[src/rtl/uart_receiver_pkg.sv]
// Shared definitions for the UART receiver: FSM state encoding, register
// offsets and STATUS word layout.
package uart_receiver_pkg;

    typedef enum logic [1:0] {
        StIdle  = 2'd0,
        StStart = 2'd1,
        StData  = 2'd2,
        StStop  = 2'd3
    } rx_state_e;

    localparam logic RegData   = 1'b0;
    localparam logic RegStatus = 1'b1;

    localparam int unsigned StatEmptyBit    = 0;
    localparam int unsigned StatFullBit     = 1;
    localparam int unsigned StatFrameErrBit = 2;
    localparam int unsigned StatOverrunBit  = 3;
    localparam int unsigned StatCountLsb    = 8;

    function automatic logic [31:0] status_word(input logic [7:0] count,
                                                input logic       overrun,
                                                input logic       frame_err,
                                                input logic       full,
                                                input logic       empty);
        logic [31:0] w;
        w                      = '0;
        w[StatCountLsb +: 8]   = count;
        w[StatOverrunBit]      = overrun;
        w[StatFrameErrBit]     = frame_err;
        w[StatFullBit]         = full;
        w[StatEmptyBit]        = empty;
        return w;
    endfunction

endpackage

[src/rtl/uart_rx_fifo.sv]
// Byte FIFO for received characters; pointers carry one extra wrap bit so
// full and empty are distinguished by comparing the MSBs.
module uart_rx_fifo #(
    parameter  int unsigned Depth = 8,
    localparam int unsigned AW    = $clog2(Depth),
    localparam int unsigned CW    = AW + 1
) (
    input  logic          clk,
    input  logic          rstn,
    input  logic          push,
    input  logic          pop,
    input  logic [7:0]    wdata,
    output logic [7:0]    rdata,
    output logic          full,
    output logic          empty,
    output logic [CW-1:0] count
);

    logic [7:0]    mem_q [Depth];
    logic [CW-1:0] wptr_q, wptr_d;
    logic [CW-1:0] rptr_q, rptr_d;
    logic          do_push, do_pop;

    always_comb begin
        empty   = (wptr_q == rptr_q);
        full    = (wptr_q[AW] != rptr_q[AW]) && (wptr_q[AW-1:0] == rptr_q[AW-1:0]);
        count   = wptr_q - rptr_q;
        rdata   = mem_q[rptr_q[AW-1:0]];
        do_pop  = pop && !empty;
        // A pop in the same cycle frees the slot the push lands in.
        do_push = push && (!full || do_pop);
        wptr_d  = wptr_q + CW'(do_push);
        rptr_d  = rptr_q + CW'(do_pop);
    end

    always_ff @(posedge clk) begin
        if (do_push) begin
            mem_q[wptr_q[AW-1:0]] <= wdata;
        end
    end

    always_ff @(posedge clk or negedge rstn) begin
        if (!rstn) begin
            wptr_q <= '0;
            rptr_q <= '0;
        end else begin
            wptr_q <= wptr_d;
            rptr_q <= rptr_d;
        end
    end

endmodule

[src/rtl/uart_receiver.sv]
// 8N1 UART receiver with mid-bit sampling, receive FIFO and a two-register
// read interface (DATA pops a byte, STATUS reports and clears sticky errors).
module uart_receiver
    import uart_receiver_pkg::*;
#(
    parameter int unsigned CLOCK_RATE = 24_000_000,
    parameter int unsigned BAUD_RATE  = 115200,
    parameter int unsigned FIFO_DEPTH = 8
) (
    input  logic        clk,
    input  logic        rstn,
    input  logic        uart_rx,
    input  logic        rden,
    input  logic        addr,
    output logic [31:0] rdata,
    output logic        irq
);

    localparam int unsigned DIV  = CLOCK_RATE / BAUD_RATE;
    localparam int unsigned HALF = DIV / 2;
    localparam int unsigned CntW = $clog2(DIV);
    localparam int unsigned CW   = $clog2(FIFO_DEPTH) + 1;

    localparam logic [CntW-1:0] DivM1  = CntW'(DIV - 1);
    localparam logic [CntW-1:0] HalfM1 = CntW'(HALF - 1);

    logic            rx_meta_q, rx_sync_q, rx_prev_q;
    rx_state_e       state_q, state_d;
    logic [CntW-1:0] cnt_q, cnt_d;
    logic [2:0]      idx_q, idx_d;
    logic [7:0]      shift_q, shift_d;
    logic            overrun_q, overrun_d;
    logic            frame_err_q, frame_err_d;
    logic [31:0]     rdata_q, rdata_d;
    logic            irq_q, irq_d;

    logic            push, pop, frame_evt, overrun_evt, stat_clr;
    logic [7:0]      fifo_rdata;
    logic            fifo_full, fifo_empty;
    logic [CW-1:0]   fifo_count;
    logic [7:0]      count8;

    assign rdata = rdata_q;
    assign irq   = irq_q;

    always_comb begin
        state_d   = state_q;
        cnt_d     = cnt_q;
        idx_d     = idx_q;
        shift_d   = shift_q;
        push      = 1'b0;
        frame_evt = 1'b0;
        unique case (state_q)
            StIdle: begin
                // Only a fresh falling edge starts a frame, so a held break
                // cannot retrigger.
                if (rx_prev_q && !rx_sync_q) begin
                    state_d = StStart;
                    cnt_d   = HalfM1;
                end
            end
            StStart: begin
                if (cnt_q == '0) begin
                    if (!rx_sync_q) begin
                        state_d = StData;
                        cnt_d   = DivM1;
                        idx_d   = '0;
                    end else begin
                        state_d = StIdle;
                    end
                end else begin
                    cnt_d = cnt_q - 1'b1;
                end
            end
            StData: begin
                if (cnt_q == '0) begin
                    shift_d[idx_q] = rx_sync_q;
                    cnt_d          = DivM1;
                    if (idx_q == 3'd7) begin
                        state_d = StStop;
                    end else begin
                        idx_d = idx_q + 1'b1;
                    end
                end else begin
                    cnt_d = cnt_q - 1'b1;
                end
            end
            StStop: begin
                if (cnt_q == '0) begin
                    push      = rx_sync_q;
                    frame_evt = !rx_sync_q;
                    state_d   = StIdle;
                end else begin
                    cnt_d = cnt_q - 1'b1;
                end
            end
            default: state_d = StIdle;
        endcase
    end

    always_comb begin
        count8      = 8'(fifo_count);
        pop         = rden && (addr == RegData) && !fifo_empty;
        stat_clr    = rden && (addr == RegStatus);
        overrun_evt = push && fifo_full && !pop;
        rdata_d     = rdata_q;
        if (rden) begin
            if (addr == RegData) begin
                rdata_d = fifo_empty ? 32'h0 : {23'b0, 1'b1, fifo_rdata};
            end else begin
                rdata_d = status_word(count8, overrun_q, frame_err_q, fifo_full, fifo_empty);
            end
        end
        // Set beats clear when both happen in the same cycle.
        overrun_d   = overrun_evt || (overrun_q && !stat_clr);
        frame_err_d = frame_evt || (frame_err_q && !stat_clr);
        irq_d       = !fifo_empty;
    end

    always_ff @(posedge clk or negedge rstn) begin
        if (!rstn) begin
            rx_meta_q   <= 1'b1;
            rx_sync_q   <= 1'b1;
            rx_prev_q   <= 1'b1;
            state_q     <= StIdle;
            cnt_q       <= '0;
            idx_q       <= '0;
            shift_q     <= '0;
            overrun_q   <= 1'b0;
            frame_err_q <= 1'b0;
            rdata_q     <= '0;
            irq_q       <= 1'b0;
        end else begin
            rx_meta_q   <= uart_rx;
            rx_sync_q   <= rx_meta_q;
            rx_prev_q   <= rx_sync_q;
            state_q     <= state_d;
            cnt_q       <= cnt_d;
            idx_q       <= idx_d;
            shift_q     <= shift_d;
            overrun_q   <= overrun_d;
            frame_err_q <= frame_err_d;
            rdata_q     <= rdata_d;
            irq_q       <= irq_d;
        end
    end

    uart_rx_fifo #(
        .Depth (FIFO_DEPTH)
    ) u_fifo (
        .clk   (clk),
        .rstn  (rstn),
        .push  (push),
        .pop   (pop),
        .wdata (shift_q),
        .rdata (fifo_rdata),
        .full  (fifo_full),
        .empty (fifo_empty),
        .count (fifo_count)
    );

endmodule

[config.mk]
export PLATFORM = ihp-sg13g2
export DESIGN_NAME = uart_receiver
export DESIGN_NICKNAME = d
export VERILOG_FILES = /design/src/rtl/uart_receiver_pkg.sv /design/src/rtl/uart_rx_fifo.sv /design/src/rtl/uart_receiver.sv
export SDC_FILE = /design/constraint.sdc
export NUM_CORES = 1
export LEC_CHECK = 0
export ABC_CLOCK_PERIOD_IN_PS = 2490
export BUFFER_PORTS_ARGS = -buffer_cell sg13g2_buf_2
export CAP_MARGIN = 5
export CORE_MARGIN = 22
export CORE_UTILIZATION = 64
export DETAILED_ROUTE_END_ITERATION = 10
export HOLD_SLACK_MARGIN = 0.03
export PLACE_DENSITY = 0.87
export SLEW_MARGIN = 25
export SYNTH_ARGS = -nofsm -noshare
export SYNTH_HDL_FRONTEND = slang
export SYNTH_SLANG_ARGS = --single-unit
[constraint.sdc]
create_clock -name clk -period 2.49 [get_ports clk]
set_input_delay 0.498 -clock clk [delete_from_list [all_inputs] [get_ports clk]]
set_output_delay 0.498 -clock clk [all_outputs]
set_load 0.01 [all_outputs]
[ihp-sg13g2_excerpts/config.mk]
# Excerpt of ihp-sg13g2/config.mk
# The design's config.mk overrides what is set with ?=.
export DONT_USE_CELLS += \
sg13g2_lgcp_1 \
sg13g2_sighold \
sg13g2_slgcp_1 \
sg13g2_dfrbp_2
export CORE_MARGIN ?= 17.5
export PLACE_DENSITY ?= 0.65
export MIN_ROUTING_LAYER    ?= Metal2
export MAX_ROUTING_LAYER    ?= Metal5
[ihp-sg13g2_excerpts/tech.lef]
# Excerpt of ihp-sg13g2/lef/sg13g2_tech.lef
LAYER Metal1
  TYPE ROUTING ;
  DIRECTION HORIZONTAL ;
  PITCH 0.42 ;
  WIDTH 0.16 ;
END Metal1
LAYER Metal2
  TYPE ROUTING ;
  DIRECTION VERTICAL ;
  PITCH 0.48 ;
  WIDTH 0.20 ;
END Metal2
LAYER Metal3
  TYPE ROUTING ;
  DIRECTION HORIZONTAL ;
  PITCH 0.42 ;
  WIDTH 0.20 ;
END Metal3
LAYER Metal4
  TYPE ROUTING ;
  DIRECTION VERTICAL ;
  PITCH 0.48 ;
  WIDTH 0.20 ;
END Metal4
LAYER Metal5
  TYPE ROUTING ;
  DIRECTION HORIZONTAL ;
  PITCH 0.42 ;
  WIDTH 0.20 ;
END Metal5
# Excerpt of ihp-sg13g2/lef/sg13g2_stdcell.lef
SITE CoreSite
  CLASS CORE ;
  SIZE 0.48 BY 3.78 ;
END CoreSite
[ihp-sg13g2_excerpts/setRC.tcl]
# Excerpt of ihp-sg13g2/setRC.tcl
# Resistance in kohm and capacitance in pF, per um of wire. Final timing uses extracted values instead.
set_layer_rc -layer Metal2 -resistance 2.53519E-03 -capacitance 1.69121E-04
set_layer_rc -layer Metal3 -resistance 1.54329E-03 -capacitance 1.82832E-04
set_layer_rc -layer Metal4 -resistance 6.31424E-04 -capacitance 1.66454E-04
set_layer_rc -layer Metal5 -resistance 6.84051E-04 -capacitance 8.57431E-05
set_wire_rc -signal -resistance 2.07259E-03 -capacitance 1.73072E-04
set_wire_rc -clock -resistance 2.48603E-03 -capacitance 1.44812E-04
[ihp-sg13g2_excerpts/cells.lib]
/* Excerpt of the cell library that the flow read, with its values unchanged. Cells: for some kinds
   of gate, the type with the most total area after synthesis (run 1). It also covers part of the
   worst setup path after synthesis (run 1). Some of that path's arcs have their delay table, with
   only the index points near the path's slews and loads. Where several tables fit an arc's edges,
   the slowest sets its delay; tables that set no delay on this path are left out. The other tables
   are samples, cut to their first index points. Other cells, attributes and tables are omitted. */
/* ihp-sg13g2/lib/sg13g2_stdcell_typ_1p20V_25C.lib */
library (sg13g2_stdcell_typ_1p20V_25C) {
  delay_model : table_lookup;
  capacitive_load_unit (1,pf);
  leakage_power_unit : "1pW";
  time_unit : "1ns";
  voltage_unit : "1V";
  nom_temperature : 25;
  nom_voltage : 1.2;
  operating_conditions (sg13g2_stdcell_typ_1p20V_25C) {
    process : 1;
    temperature : 25;
    voltage : 1.2;
  }
  power_lut_template (POWER_7x7ds1) {
    variable_1 : input_transition_time;
    variable_2 : total_output_net_capacitance;
  }
  lu_table_template (TIMING_DELAY_7x7ds1) {
    variable_1 : input_net_transition;
    variable_2 : total_output_net_capacitance;
  }
  power_lut_template (passive_POWER_7x1ds1) {
    variable_1 : input_transition_time;
  }
  cell (sg13g2_buf_1) {
    area : 7.2576;
    cell_leakage_power : 110.317;
    pin (X) {
      direction : "output";
      function : "A";
      max_capacitance : 0.3;
      timing () {
        related_pin : "A";
        timing_sense : positive_unate;
        timing_type : combinational;
        cell_rise (TIMING_DELAY_7x7ds1) {
          index_1 ("0.0186, 0.0966");
          index_2 ("0.001, 0.0234, 0.039");
          values ( \
            "0.0497009, 0.115315, 0.158891", \
            "0.0829743, 0.149228, 0.192875" \
          );
        }
      }
    }
    pin (A) {
      direction : "input";
      capacitance : 0.00226339;
    }
  }
  cell (sg13g2_dfrbpq_1) {
    area : 48.9888;
    cell_leakage_power : 510.516;
    pin (Q) {
      direction : "output";
      function : "IQ";
      max_capacitance : 0.3;
    }
    pin (CLK) {
      direction : "input";
      capacitance : 0.00276968;
      internal_power () {
        rise_power (passive_POWER_7x1ds1) {
          index_1 ("0.0186, 0.0966");
          values ( \
            "0.0110468, 0.0106605" \
          );
        }
      }
    }
    pin (D) {
      direction : "input";
      capacitance : 0.00141962;
    }
    pin (RESET_B) {
      direction : "input";
      capacitance : 0.00508666;
    }
    ff (IQ,IQN) {
      clear : "RESET_B'";
      clocked_on : "CLK";
      next_state : "D";
    }
  }
  cell (sg13g2_inv_1) {
    area : 5.4432;
    pin (Y) {
      direction : "output";
      function : "!(A)";
      max_capacitance : 0.3;
      timing () {
        related_pin : "A";
        timing_sense : negative_unate;
        timing_type : combinational;
        cell_fall (TIMING_DELAY_7x7ds1) {
          index_1 ("0.0966, 0.174, 0.3294");
          index_2 ("0.001, 0.0234");
          values ( \
            "0.0396842, 0.11785", \
            "0.0504068, 0.151895", \
            "0.0639681, 0.20284" \
          );
        }
      }
    }
    pin (A) {
      direction : "input";
      capacitance : 0.00286745;
    }
  }
  cell (sg13g2_mux2_1) {
    area : 18.144;
    cell_leakage_power : 246.339;
    pin (X) {
      direction : "output";
      function : "(!S*A0)+(S*A1)";
      max_capacitance : 0.3;
      timing () {
        related_pin : "S";
        timing_sense : negative_unate;
        timing_type : combinational;
        when : "(A0 * !A1)";
        cell_fall (TIMING_DELAY_7x7ds1) {
          index_1 ("0.0186, 0.0966");
          index_2 ("0.001, 0.0234, 0.039");
          values ( \
            "0.138607, 0.204684, 0.240811", \
            "0.171992, 0.237997, 0.274246" \
          );
        }
      }
      internal_power () {
        related_pin : "S";
        rise_power (POWER_7x7ds1) {
          index_1 ("0.0186, 0.0966");
          index_2 ("0.001, 0.0234, 0.039");
          values ( \
            "0.00907677, 0.00945737, 0.00948487", \
            "0.00898543, 0.00934673, 0.00940513" \
          );
        }
      }
    }
    pin (A0) {
      direction : "input";
      capacitance : 0.00278055;
    }
    pin (A1) {
      direction : "input";
      capacitance : 0.00288461;
    }
    pin (S) {
      direction : "input";
      capacitance : 0.00505031;
    }
  }
  cell (sg13g2_nor3_2) {
    area : 16.3296;
    pin (Y) {
      direction : "output";
      function : "!(A+B+C)";
      max_capacitance : 0.6;
      timing () {
        related_pin : "C";
        timing_sense : negative_unate;
        timing_type : combinational;
        cell_fall (TIMING_DELAY_7x7ds1) {
          index_1 ("0.0186, 0.0966, 0.174");
          index_2 ("0.001, 0.0468");
          values ( \
            "0.0219158, 0.0750388", \
            "0.0433905, 0.121461", \
            "0.0543906, 0.156197" \
          );
        }
      }
    }
    pin (A) {
      direction : "input";
      capacitance : 0.00575969;
    }
    pin (B) {
      direction : "input";
      capacitance : 0.0057518;
    }
    pin (C) {
      direction : "input";
      capacitance : 0.00557185;
    }
  }
  cell (sg13g2_nor4_2) {
    area : 21.7728;
    pin (Y) {
      direction : "output";
      function : "!(A+B+C+D)";
      max_capacitance : 0.6;
      timing () {
        related_pin : "C";
        timing_sense : negative_unate;
        timing_type : combinational;
        cell_rise (TIMING_DELAY_7x7ds1) {
          index_1 ("0.0186, 0.0966");
          index_2 ("0.001, 0.0468");
          values ( \
            "0.0914896, 0.366506", \
            "0.115165, 0.392629" \
          );
        }
      }
    }
    pin (A) {
      direction : "input";
      capacitance : 0.00575888;
    }
    pin (B) {
      direction : "input";
      capacitance : 0.00571716;
    }
    pin (C) {
      direction : "input";
      capacitance : 0.00567206;
    }
    pin (D) {
      direction : "input";
      capacitance : 0.00553397;
    }
  }
}
======== Word level (Yosys, flattened, before mapping) ========
Memories as Yosys holds them, arrays and structs flattened.
Index checks and enable logic that the tools add are counted.
Widths: inputs -> output; s select.
cells by class
  equal/unequal tests ..................... 16
  bitwise logic cells ..................... 1
  $lt $le $gt $ge ......................... 2
  add/sub/neg operators ................... 5
  mux-type cells .......................... 29
  reduce and logical (&&, ||, !) cells .... 27
operator list
  kind                 number
  $mux 8               5
  $pmux 8 s4           1
  $ne 2x2->1 const B   8
  $logic_and 1x1->1    12
  $mux 12              1
  $mux 2               6
  $mux 3               4
  $reduce_and 5->1     2
  $mux 9               1
  $add 4x1->4          2
  $bwmux 8             1
  $logic_not 8->1      1
  $pmux 2 s4           1
  $sub 8x1->8 const B  1
  $mux 1               7
  $pmux 3 s2           1
  $logic_not 1->1      5
  $eq 2x2->1 const B   2
  $eq 4x4->1           1
  $lt 3x4->1 const B   1
  $sub 4x4->4          1
  $add 3x1->3 const B  1
  $demux 1 s3          1
  $eq 3x3->1           1
  11 further kinds     13
word-level totals
  word-level logic and storage cells ...... 94
  bits in registers ....................... 67
  RAM bits ................................ 64
  output and inout port bits .............. 33
  bits of input ports ..................... 5
  memories kept ........................... 1
memory list
  memory        depth  width  read ports  clocked after Yosys merged registers in  wr ports  line                RTL
  u_fifo.mem_q  8      8      1           0                                        1         uart_rx_fifo.sv:19  logic [7:0] mem_q [Depth];

======== Longest topological paths before layout ========
Gate-level depths: netlist (run 1).
  depth in word-level cells ............... 8
  gate-level depth with buffers ........... 8

======== By module ========
Synthesis (run 1) repeated with hierarchy kept, for this count alone.
second synthesis, totals
  cells, all modules ...................... 464
  area, all modules ....................... 9835.4 um^2
by module, submodules not included
  module         instances  cells an instance  area an instance (um^2)
  uart_rx_fifo   1          258                6439.3
  uart_receiver  1          206                3396.1

======== Worst setup path after synthesis (run 1) ========
Ideal clock, no wire load.
  path type ............................... input port to flip-flop
  start point ............................. input port rden
  end point ............................... memory u_fifo.mem_q[7][0]
  arrival ................................. 1.281 ns
  setup time .............................. 0.122 ns
  stages .................................. 7
  buffers on the path ..................... 2
  path slack .............................. 1.087 ns
  cell sequence ........................... buf_1 > inv_1 > nor2_1 > nor3_2 > nor4_2 > buf_4 > mux2_1
between the ends
  cells in the longest elaborated chain, start to end .. 7
ends and longest elaborated chain
  item                             line                  RTL
  start: declaration               uart_receiver.sv:13   input logic rden,
  $logic_and 1x1->1 (2 in series)  uart_receiver.sv:103  pop = rden && (addr == RegData) && !fifo_empty;
  $logic_and 1x1->1                uart_rx_fifo.sv:29    do_pop = pop && !empty;
  $logic_or 1x1->1                 uart_rx_fifo.sv:31    do_push = push && (!full || do_pop);
  $logic_and 1x1->1                uart_rx_fifo.sv:31
  $mux 1                           uart_rx_fifo.sv:37    if (do_push) begin
  $mux 1 (not written as such)     uart_rx_fifo.sv:38    mem_q[wptr_q[AW-1:0]] <= wdata;
  end: declaration                 uart_rx_fifo.sv:19
No other way between the ends.

======== Worst setup path after layout (run 1) ========
  start point ............................. register cnt_q[0]
  end point ............................... memory u_fifo.mem_q[4][4]
between the ends
  cells in the longest elaborated chain, start to end .. 6
ends and longest elaborated chain
  item                          line                  RTL
  start: declaration            uart_receiver.sv:29   logic [CntW-1:0] cnt_q, cnt_d;
  start signal: assignment      uart_receiver.sv:138  cnt_q <= cnt_d;
  $logic_not 8->1               uart_receiver.sv:89   if (cnt_q == '0) begin
  $mux 1                        uart_receiver.sv:89
  $mux 1                        uart_receiver.sv:53   unique case (state_q)
  $logic_and 1x1->1             uart_rx_fifo.sv:31
  $mux 1                        uart_rx_fifo.sv:37
  $mux 1 (not written as such)  uart_rx_fifo.sv:38
No other way between the ends.

======== Use of the excerpt's cells after synthesis (run 1) ========
instances and area
  cell type                      number  total area (um^2)
  dfrbpq_1                       111     5437.8
  mux2_1                         71      1288.2
  buf_1                          43      312.1
  inv_1                          18      98.0
  nor4_2                         4       87.1
  nor3_2                         2       32.7
  types not in the excerpt (29)  217     2612.5
  all cells                      466     9868.3

======== Slew, load and delay along the worst setup path after synthesis (run 1) ========
Ideal clock, no wire load.
launch
  path type ............................... input port to flip-flop
  arrival at the input port ............... 0.4980 ns
arcs
  cell type  timing arc  edges         input slew (ns)  fanout  load (pF)  arc delay (ns)
  buf_1      A -> X      rise -> rise  0.0000           9       0.0290     0.1228
  inv_1      A -> Y      rise -> fall  0.1260           2       0.0051     0.0596
  nor2_1     B -> Y      fall -> rise  0.0415           2       0.0088     0.0898
  nor3_2     C -> Y      rise -> fall  0.0957           5       0.0204     0.0761
  nor4_2     C -> Y      fall -> rise  0.0662           1       0.0039     0.1232
  buf_4      A -> X      rise -> rise  0.1025           9       0.0460     0.1522
  mux2_1     S -> X      rise -> fall  0.0641           1       0.0014     0.1594
at the end point
  arrival ................................. 1.2811 ns
  required time ........................... 2.3678 ns
  path slack .............................. 1.0868 ns

==> results of run 1 <==
## power by group through the flow
stage / registers (W) / logic, W / clock network, W
after global routing: 0.00271 / 0.000835 / 0.000956
after floorplan: 0.00267 / 0.000677 / 0
after CTS: 0.00269 / 0.000773 / 0.000901
after global placement: 0.00271 / 0.000749 / 0
after detailed placement: 0.00271 / 0.000770 / 0
final: 0.00269 / 0.000783 / 0.000886
## layer usage
metal | GRT usage (%) | up-vias | share of wire, %
Metal1 | - | 1803 | -
Metal2 | 19.5 | 1697 | 53
Metal3 | 12.3 | 108 | 45
Metal4 | 0.144 | 4 | 2.8
Metal5 | 0 | - | 0.12
## logic make-up (layout without fill, tap and decap cells)
logic type,after synthesis,count (layout),synth area share [%]
xor+xnor,14,14,2.06
compound gates,62,62,6.03
simple gates,111,111,10.7
mux,87,87,19.2
flops,111,111,55.1
buf+inv,79,88,6.77
other cells,2,84,0.147
## layout by cell type (no fill, tap or decap), types with 4 or more instances in the layout
master    netlist  layout
a21o_1          5       5
a21oi_1        19      19
a22oi_1         5       5
and2_1          4       4
and4_1          5       5
buf_1          43      32
buf_2           6      19
buf_8           4      16
dfrbpq_1      111     111
inv_1          18      19
mux2_1         71      71
mux4_1         16      16
nand2_1        31      31
nand2b_1        8       8
nand3_1         8       8
nand4_1         8       8
nor2_1         16      16
nor2b_1        11      11
nor3_1          6       6
nor4_2          4       4
o21ai_1        32      32
tiehi           1      64
tielo           1      20
xnor2_1        11      11
## registers in the layout, indices dropped and copies added (netlist names)
signal and count:
u_fifo.rptr_q 4, state_q 2, rx_prev_q 1, shift_q 8
irq 1, cnt_q 8, overrun_q 1, rdata 12
frame_err_q 1, rx_meta_q 1, rx_sync_q 1, u_fifo.wptr_q 4
idx_q 3, u_fifo.mem_q 64
## through the flow
step	hold slack [ns]	instance area, um^2	cells	utilization (%)
floorplan	0.184	10500	548	-
global placement	0.185	10300	539	68.8
detailed placement	0.185	10300	539	68.8
CTS	0.195	10700	557	71.5
global route	0.210	10700	557	71.5
finish	0.195	10700	557	71.5
## cell type report
type                            instances  share of cell area (%)
Clock inverter                          1                  0.0509
Timing Repair Buffer                   51                    3.78
Sequential cell                       111                    50.8
Tie cell                               84                    5.70
Inverter                               19                   0.983
Multi-Input combinational cell        274                    35.0
Clock buffer                           17                    3.66
## worst paths after layout
path,start,end,slack [ns],cells after the start
worst max-delay path,cnt_q[0],u_fifo.mem_q[4][4],0.62,5
worst min-delay path,rx_meta_q,rx_sync_q,0.20,0
worst max register to register,cnt_q[0],u_fifo.mem_q[4][4],0.62,5
worst min register to register,rx_meta_q,rx_sync_q,0.20,0
max in group asynchronous,rstn,rdata[6],1.49,4
min in group asynchronous,rstn,rx_meta_q,0.38,1
## worst max-delay path, stage by stage (launching register included)
cell and delay, ns:
dfrbpq_1 0.24, or4_1 0.24, nor3_2 0.16, and2_1 0.20
nand4_1 0.64, mux2_1 0.27
==> impl_results.md, run 1 <==
- Run status: finished, violations left
- Failing checks: max-fanout violations
- Die H: 168 um
- Pins over their fanout limit: 1
- Syn_area_per_cell: ~21 um^2
- Reg power frac: 61.7%
- Proportion of layout cells with a drive suffix above 1: under 10%
- TNS Setup: 0 ns
- Synth unique cells: 35
- Internal power: 0.00351 W
- Post-CTS resize count: 0
- Peak supply drop: around 6500 uV
- # nets final: ~560
- Crit path DAT: ~2.1 ns
- Clk_skew: roughly 0.0072 ns
- Root buffer cell: buf_4
- # H-tree levels: 4
- WL Metal4: approximately 430 um
- Routed wire length: between 15000 and 20000 um
- First-pass DRT Iterations: 4
- First-pass GRT wire length: 25000 um
- Syn Inst Count: about 470
- Static Leakage: 335 nW
- Largest net degree at the start of global routing: 17
- Hold-fix buffers at CTS: 0
- Synth warn: 1
- Post-Syn Area: slightly below 0.01 mm^2
- Power per cell area: 407 mW/mm^2
- Vias in the first global route: 3697
- Pre-CTS setup slack: around 0.55 ns
- Core region area: 0.0150 mm^2
- Multi-input gate area: between 0.003 and 0.004 mm^2
- Drt via density: ~6.5
- I/O Buffers: 17
- Synth cell count leaders: dfrbpq_1, mux2_1, buf_1
- Metal2 wire length: approximately 8200 um
- Synth top area share: a little under three fifths
- Routed wl Metal3: approximately 7000 um
- Die W: around 170 um
- Clock share of power: around a fifth
- Final worst path period share: between 70% and 80%
- Crit end category: flip-flop
- Setup ws final: slightly above 0.6 ns
- RD Place Congestion: around 0.53
- Die Area: 0.0283 mm^2
- Slew Limit Fails: 0
- RSZ-0062 raised after global routing: false
- Switch Pwr: approximately 0.00085 W
- Clk sink count: 111
- Crit Path Class: flip-flop to flip-flop
- Ports: 38
- Slew HR: 70.2%
- # Taps: 0
- TritonCTS Buffers: 17
- Worst Max-Slew Pin Slew: between 0.7 and 0.8 ns
- Most frequent cell after synthesis: dfrbpq_1
- Tmin final: approximately 1.9 ns
- FILL cells: around 600
- Leading area contributor after synthesis: dfrbpq_1
- DRT iter0 DRCs: just over 200
- Post-synthesis sequential area ratio: 55.1%
- Ys flop type: dfrbpq_1
- FMAX: around 0.54 GHz
- Gate power share: roughly 18%
- Wire per inst: 28.1 um
- Post-DP HPWL: around 12000 um
- Initial antenna violation count: 0
- Clock latency at the later pin of the worst-skew pair: 0.34 ns
- Residual DRC: 0
- Routed via count: 3612
- Setup Buffers After CTS: 0
- Crit-path max FO: 8
- Synth area leaders: dfrbpq_1, mux2_1, mux4_1
- Clock Tree Buf Depth: 2
- Clk slew on worst S/H paths: approximately 0.040 ns
- Setup violators final: 0
- CTS tree: built
- Startpoint Class: flip-flop
- Diode count: 0
- Max_cap viols: 0
- # rows: 32
- Total GRT Usage: around 7.8%
- Seq. cell area: approximately 0.0054 mm^2
- GR Overflow Total: 0
- Starting Density: between 60% and 70%
- Worst min path class: flip-flop to flip-flop
- Sw Ratio: between 15 and 20%
- Layout area overhead: 8.46%
- FF+latch count, synth: roughly 110
- DRT antenna net count: 0
- Required @ worst endpoint: 2.71 ns
- Final-report hold violation count: 0
- Overall power after layout: about 0.0044 W
No activity file was read; power rests on OpenSTA's default activity.
==> run 2, diff against run 1 <==
--- a/config.mk
+++ b/config.mk
@@ -5,14 +5,14 @@
 export SDC_FILE = /design/constraint.sdc
 export NUM_CORES = 1
 export LEC_CHECK = 0
-export ABC_CLOCK_PERIOD_IN_PS = 2490
+export ABC_CLOCK_PERIOD_IN_PS = 1800
 export BUFFER_PORTS_ARGS = -buffer_cell sg13g2_buf_2
 export CAP_MARGIN = 5
 export CORE_MARGIN = 22
-export CORE_UTILIZATION = 64
+export CORE_UTILIZATION = 60
 export DETAILED_ROUTE_END_ITERATION = 10
 export HOLD_SLACK_MARGIN = 0.03
-export PLACE_DENSITY = 0.87
+export PLACE_DENSITY = 0.82
 export SLEW_MARGIN = 25
 export SYNTH_ARGS = -nofsm -noshare
 export SYNTH_HDL_FRONTEND = slang
==> constraint.sdc (replaced) <==
create_clock -name clk -period 1.8 [get_ports clk]
set_input_delay 0.36 -clock clk [delete_from_list [all_inputs] [get_ports clk]]
set_output_delay 0.36 -clock clk [all_outputs]
set_load 0.01 [all_outputs]
==> impl_results.md, run 2 (same netlist as run 1, synthesis figures left out) <==
- Pre-CTS setup slack: 0.177 ns
- Clock latency at the later pin of the worst-skew pair: around 0.33 ns
- I/O Buffers: 17
- RD Place Congestion: 0.533
- Crit Path Class: flip-flop to flip-flop
- Total GRT Usage: 7.56%
- Overall power after layout: ~0.006 W
- DRT iter0 DRCs: between 150 and 200
- Crit-path max FO: 8
- Core region area: about 0.016 mm^2
- Setup ws final: 0.135 ns
- Drt via density: between 6 and 7
- Run status: finished, violations left
- Clk slew on worst S/H paths: approximately 0.04 ns
- Utilization after layout: 67.1%
- First-pass DRT Iterations: 4
- Clk_skew: roughly 0.0033 ns
- Proportion of layout cells with a drive suffix above 1: ~7.8%
- RSZ-0062 raised after global routing: false
- Static Leakage: just under 400 nW
- Slowest-stage cell, CP: nand3b_1
- # Taps: 0
- Diode count: 0
- Worst min path class: input port to flip-flop
- TritonCTS Buffers: 17
- Routed wire length: 15600 um
- CP max stage delay: 0.30 ns
- FF-to-FF Start: u_fifo.rptr_q[2]
- Startpoint Class: flip-flop
- Post-DP HPWL: roughly 12000 um
- Slew HR: 83.8%
- Worst Path Buf+Inv: 1
- Tmin final: approximately 1.7 ns
- Layout area overhead: 8.75%
- Final worst path period share: approximately 93%
- Vias in the first global route: around 3700
- Peak supply drop: 5370 uV
- Ports: 38
- Pins over their fanout limit: 1
- Slew Limit Fails: 0
- # H-tree levels: 4
- Crit path DAT: ~1.9 ns
- Setup violators final: 0
- Die H: 172 um
- GR Overflow Total: 0
- Routed via count: ~3500
- Post-CTS resize count: 0
- Most frequent cells in the layout: dfrbpq_1, mux2_1, tiehi
- Critical path cell sequence: xnor2_1 -> nand3_1 -> nand3b_1 -> nand4_1 -> buf_1 -> mux2_1
- Final-report hold violation count: 0
- Setup Buffers After CTS: 0
- Failing checks: max-fanout violations
- Required @ worst endpoint: around 2 ns
- Max_cap viols: 0
- Power per cell area: around 560 mW/mm^2
- Clock Tree Buf Depth: 2
- DRT antenna net count: 0
- Clk sink count: 111
- Worst Max-Slew Pin Slew: slightly above 0.4 ns
- Flip-flop count of the largest register after layout: 64
- Largest net degree at the start of global routing: 17
- Die Area: 0.0297 mm^2
- Residual DRC: 0
- Starting Density: between 60% and 70%
- # rows: 33
- FMAX: roughly 0.60 GHz
- Initial antenna violation count: 0
- Cell family with most CP delay: simple AND/OR/NAND/NOR gates
- Crit path from: u_fifo.rptr_q[2]
- Hold Path Origin: uart_rx
- Root buffer cell: buf_4
- Fin Hold WS: roughly 0.13 ns
- CTS tree: built
- Crit end category: flip-flop
- TNS Setup: 0 ns
- First-pass GRT wire length: about 25000 um
- Wire per inst: roughly 28 um
- Most common cell after layout, fill and taps aside: dfrbpq_1
- Die W: about 170 um
- Hold-fix buffers at CTS: 0
- # nets final: ~570
==> run 2: cell count changes in the layout (fill, tap and decap cells not counted) <==
cell	previous run	this run
buf_1	32	36
==> run 2: final timing paths <==
kind	cells after the start	endpoint	slack (ns)
hold reg to reg	0	rx_sync_q	0.19
min in group asynchronous	1	rx_meta_q	0.22
setup / recovery	6	u_fifo.mem_q[6][4]	0.13
max in group asynchronous	3	cnt_q[0]	1.09
hold / removal	2	rx_meta_q	0.13
setup reg to reg	6	u_fifo.mem_q[6][4]	0.13
==> run 2: area by class of cell <==
| type | count | area [um^2] |
|---|---|---|
| Sequential cell | 111 | 5440 |
| Multi-Input combinational cell | 274 | 3750 |
| Timing Repair Buffer | 55 | 434 |
| Clock buffer | 17 | 392 |
| Fill cell | 717 | 5250 |
| Clock inverter | 1 | 5.44 |
| Inverter | 19 | 105 |
| Tie cell | 84 | 610 |
==> run 2: stage by stage <==
stage          instance area [um^2]  cells
2_1_floorplan                 10500    548
3_3_place_gp                  10300    543
3_5_place_dp                  10300    543
4_1_cts                       10700    561
5_1_grt                       10700    561
6_report                      10700    561
==> run 2: metal layers <==
| layer | vias to the layer above | wire [um] | GRT usage (%) |
|---|---|---|---|
| Metal4 | 0 | 573 | 0.392 |
| Metal3 | 89 | 6950 | 11.8 |
| Metal5 | - | 0 | 0 |
| Metal1 | 1815 | - | - |
| Metal2 | 1597 | 8100 | 18.9 |
==> run 2: report_power, final <==
group / internal, W / switching [W]
clock: 0.000672 / 0.000554
sequential: 0.00358 / 0.000128
combinational: 0.000606 / 0.000489
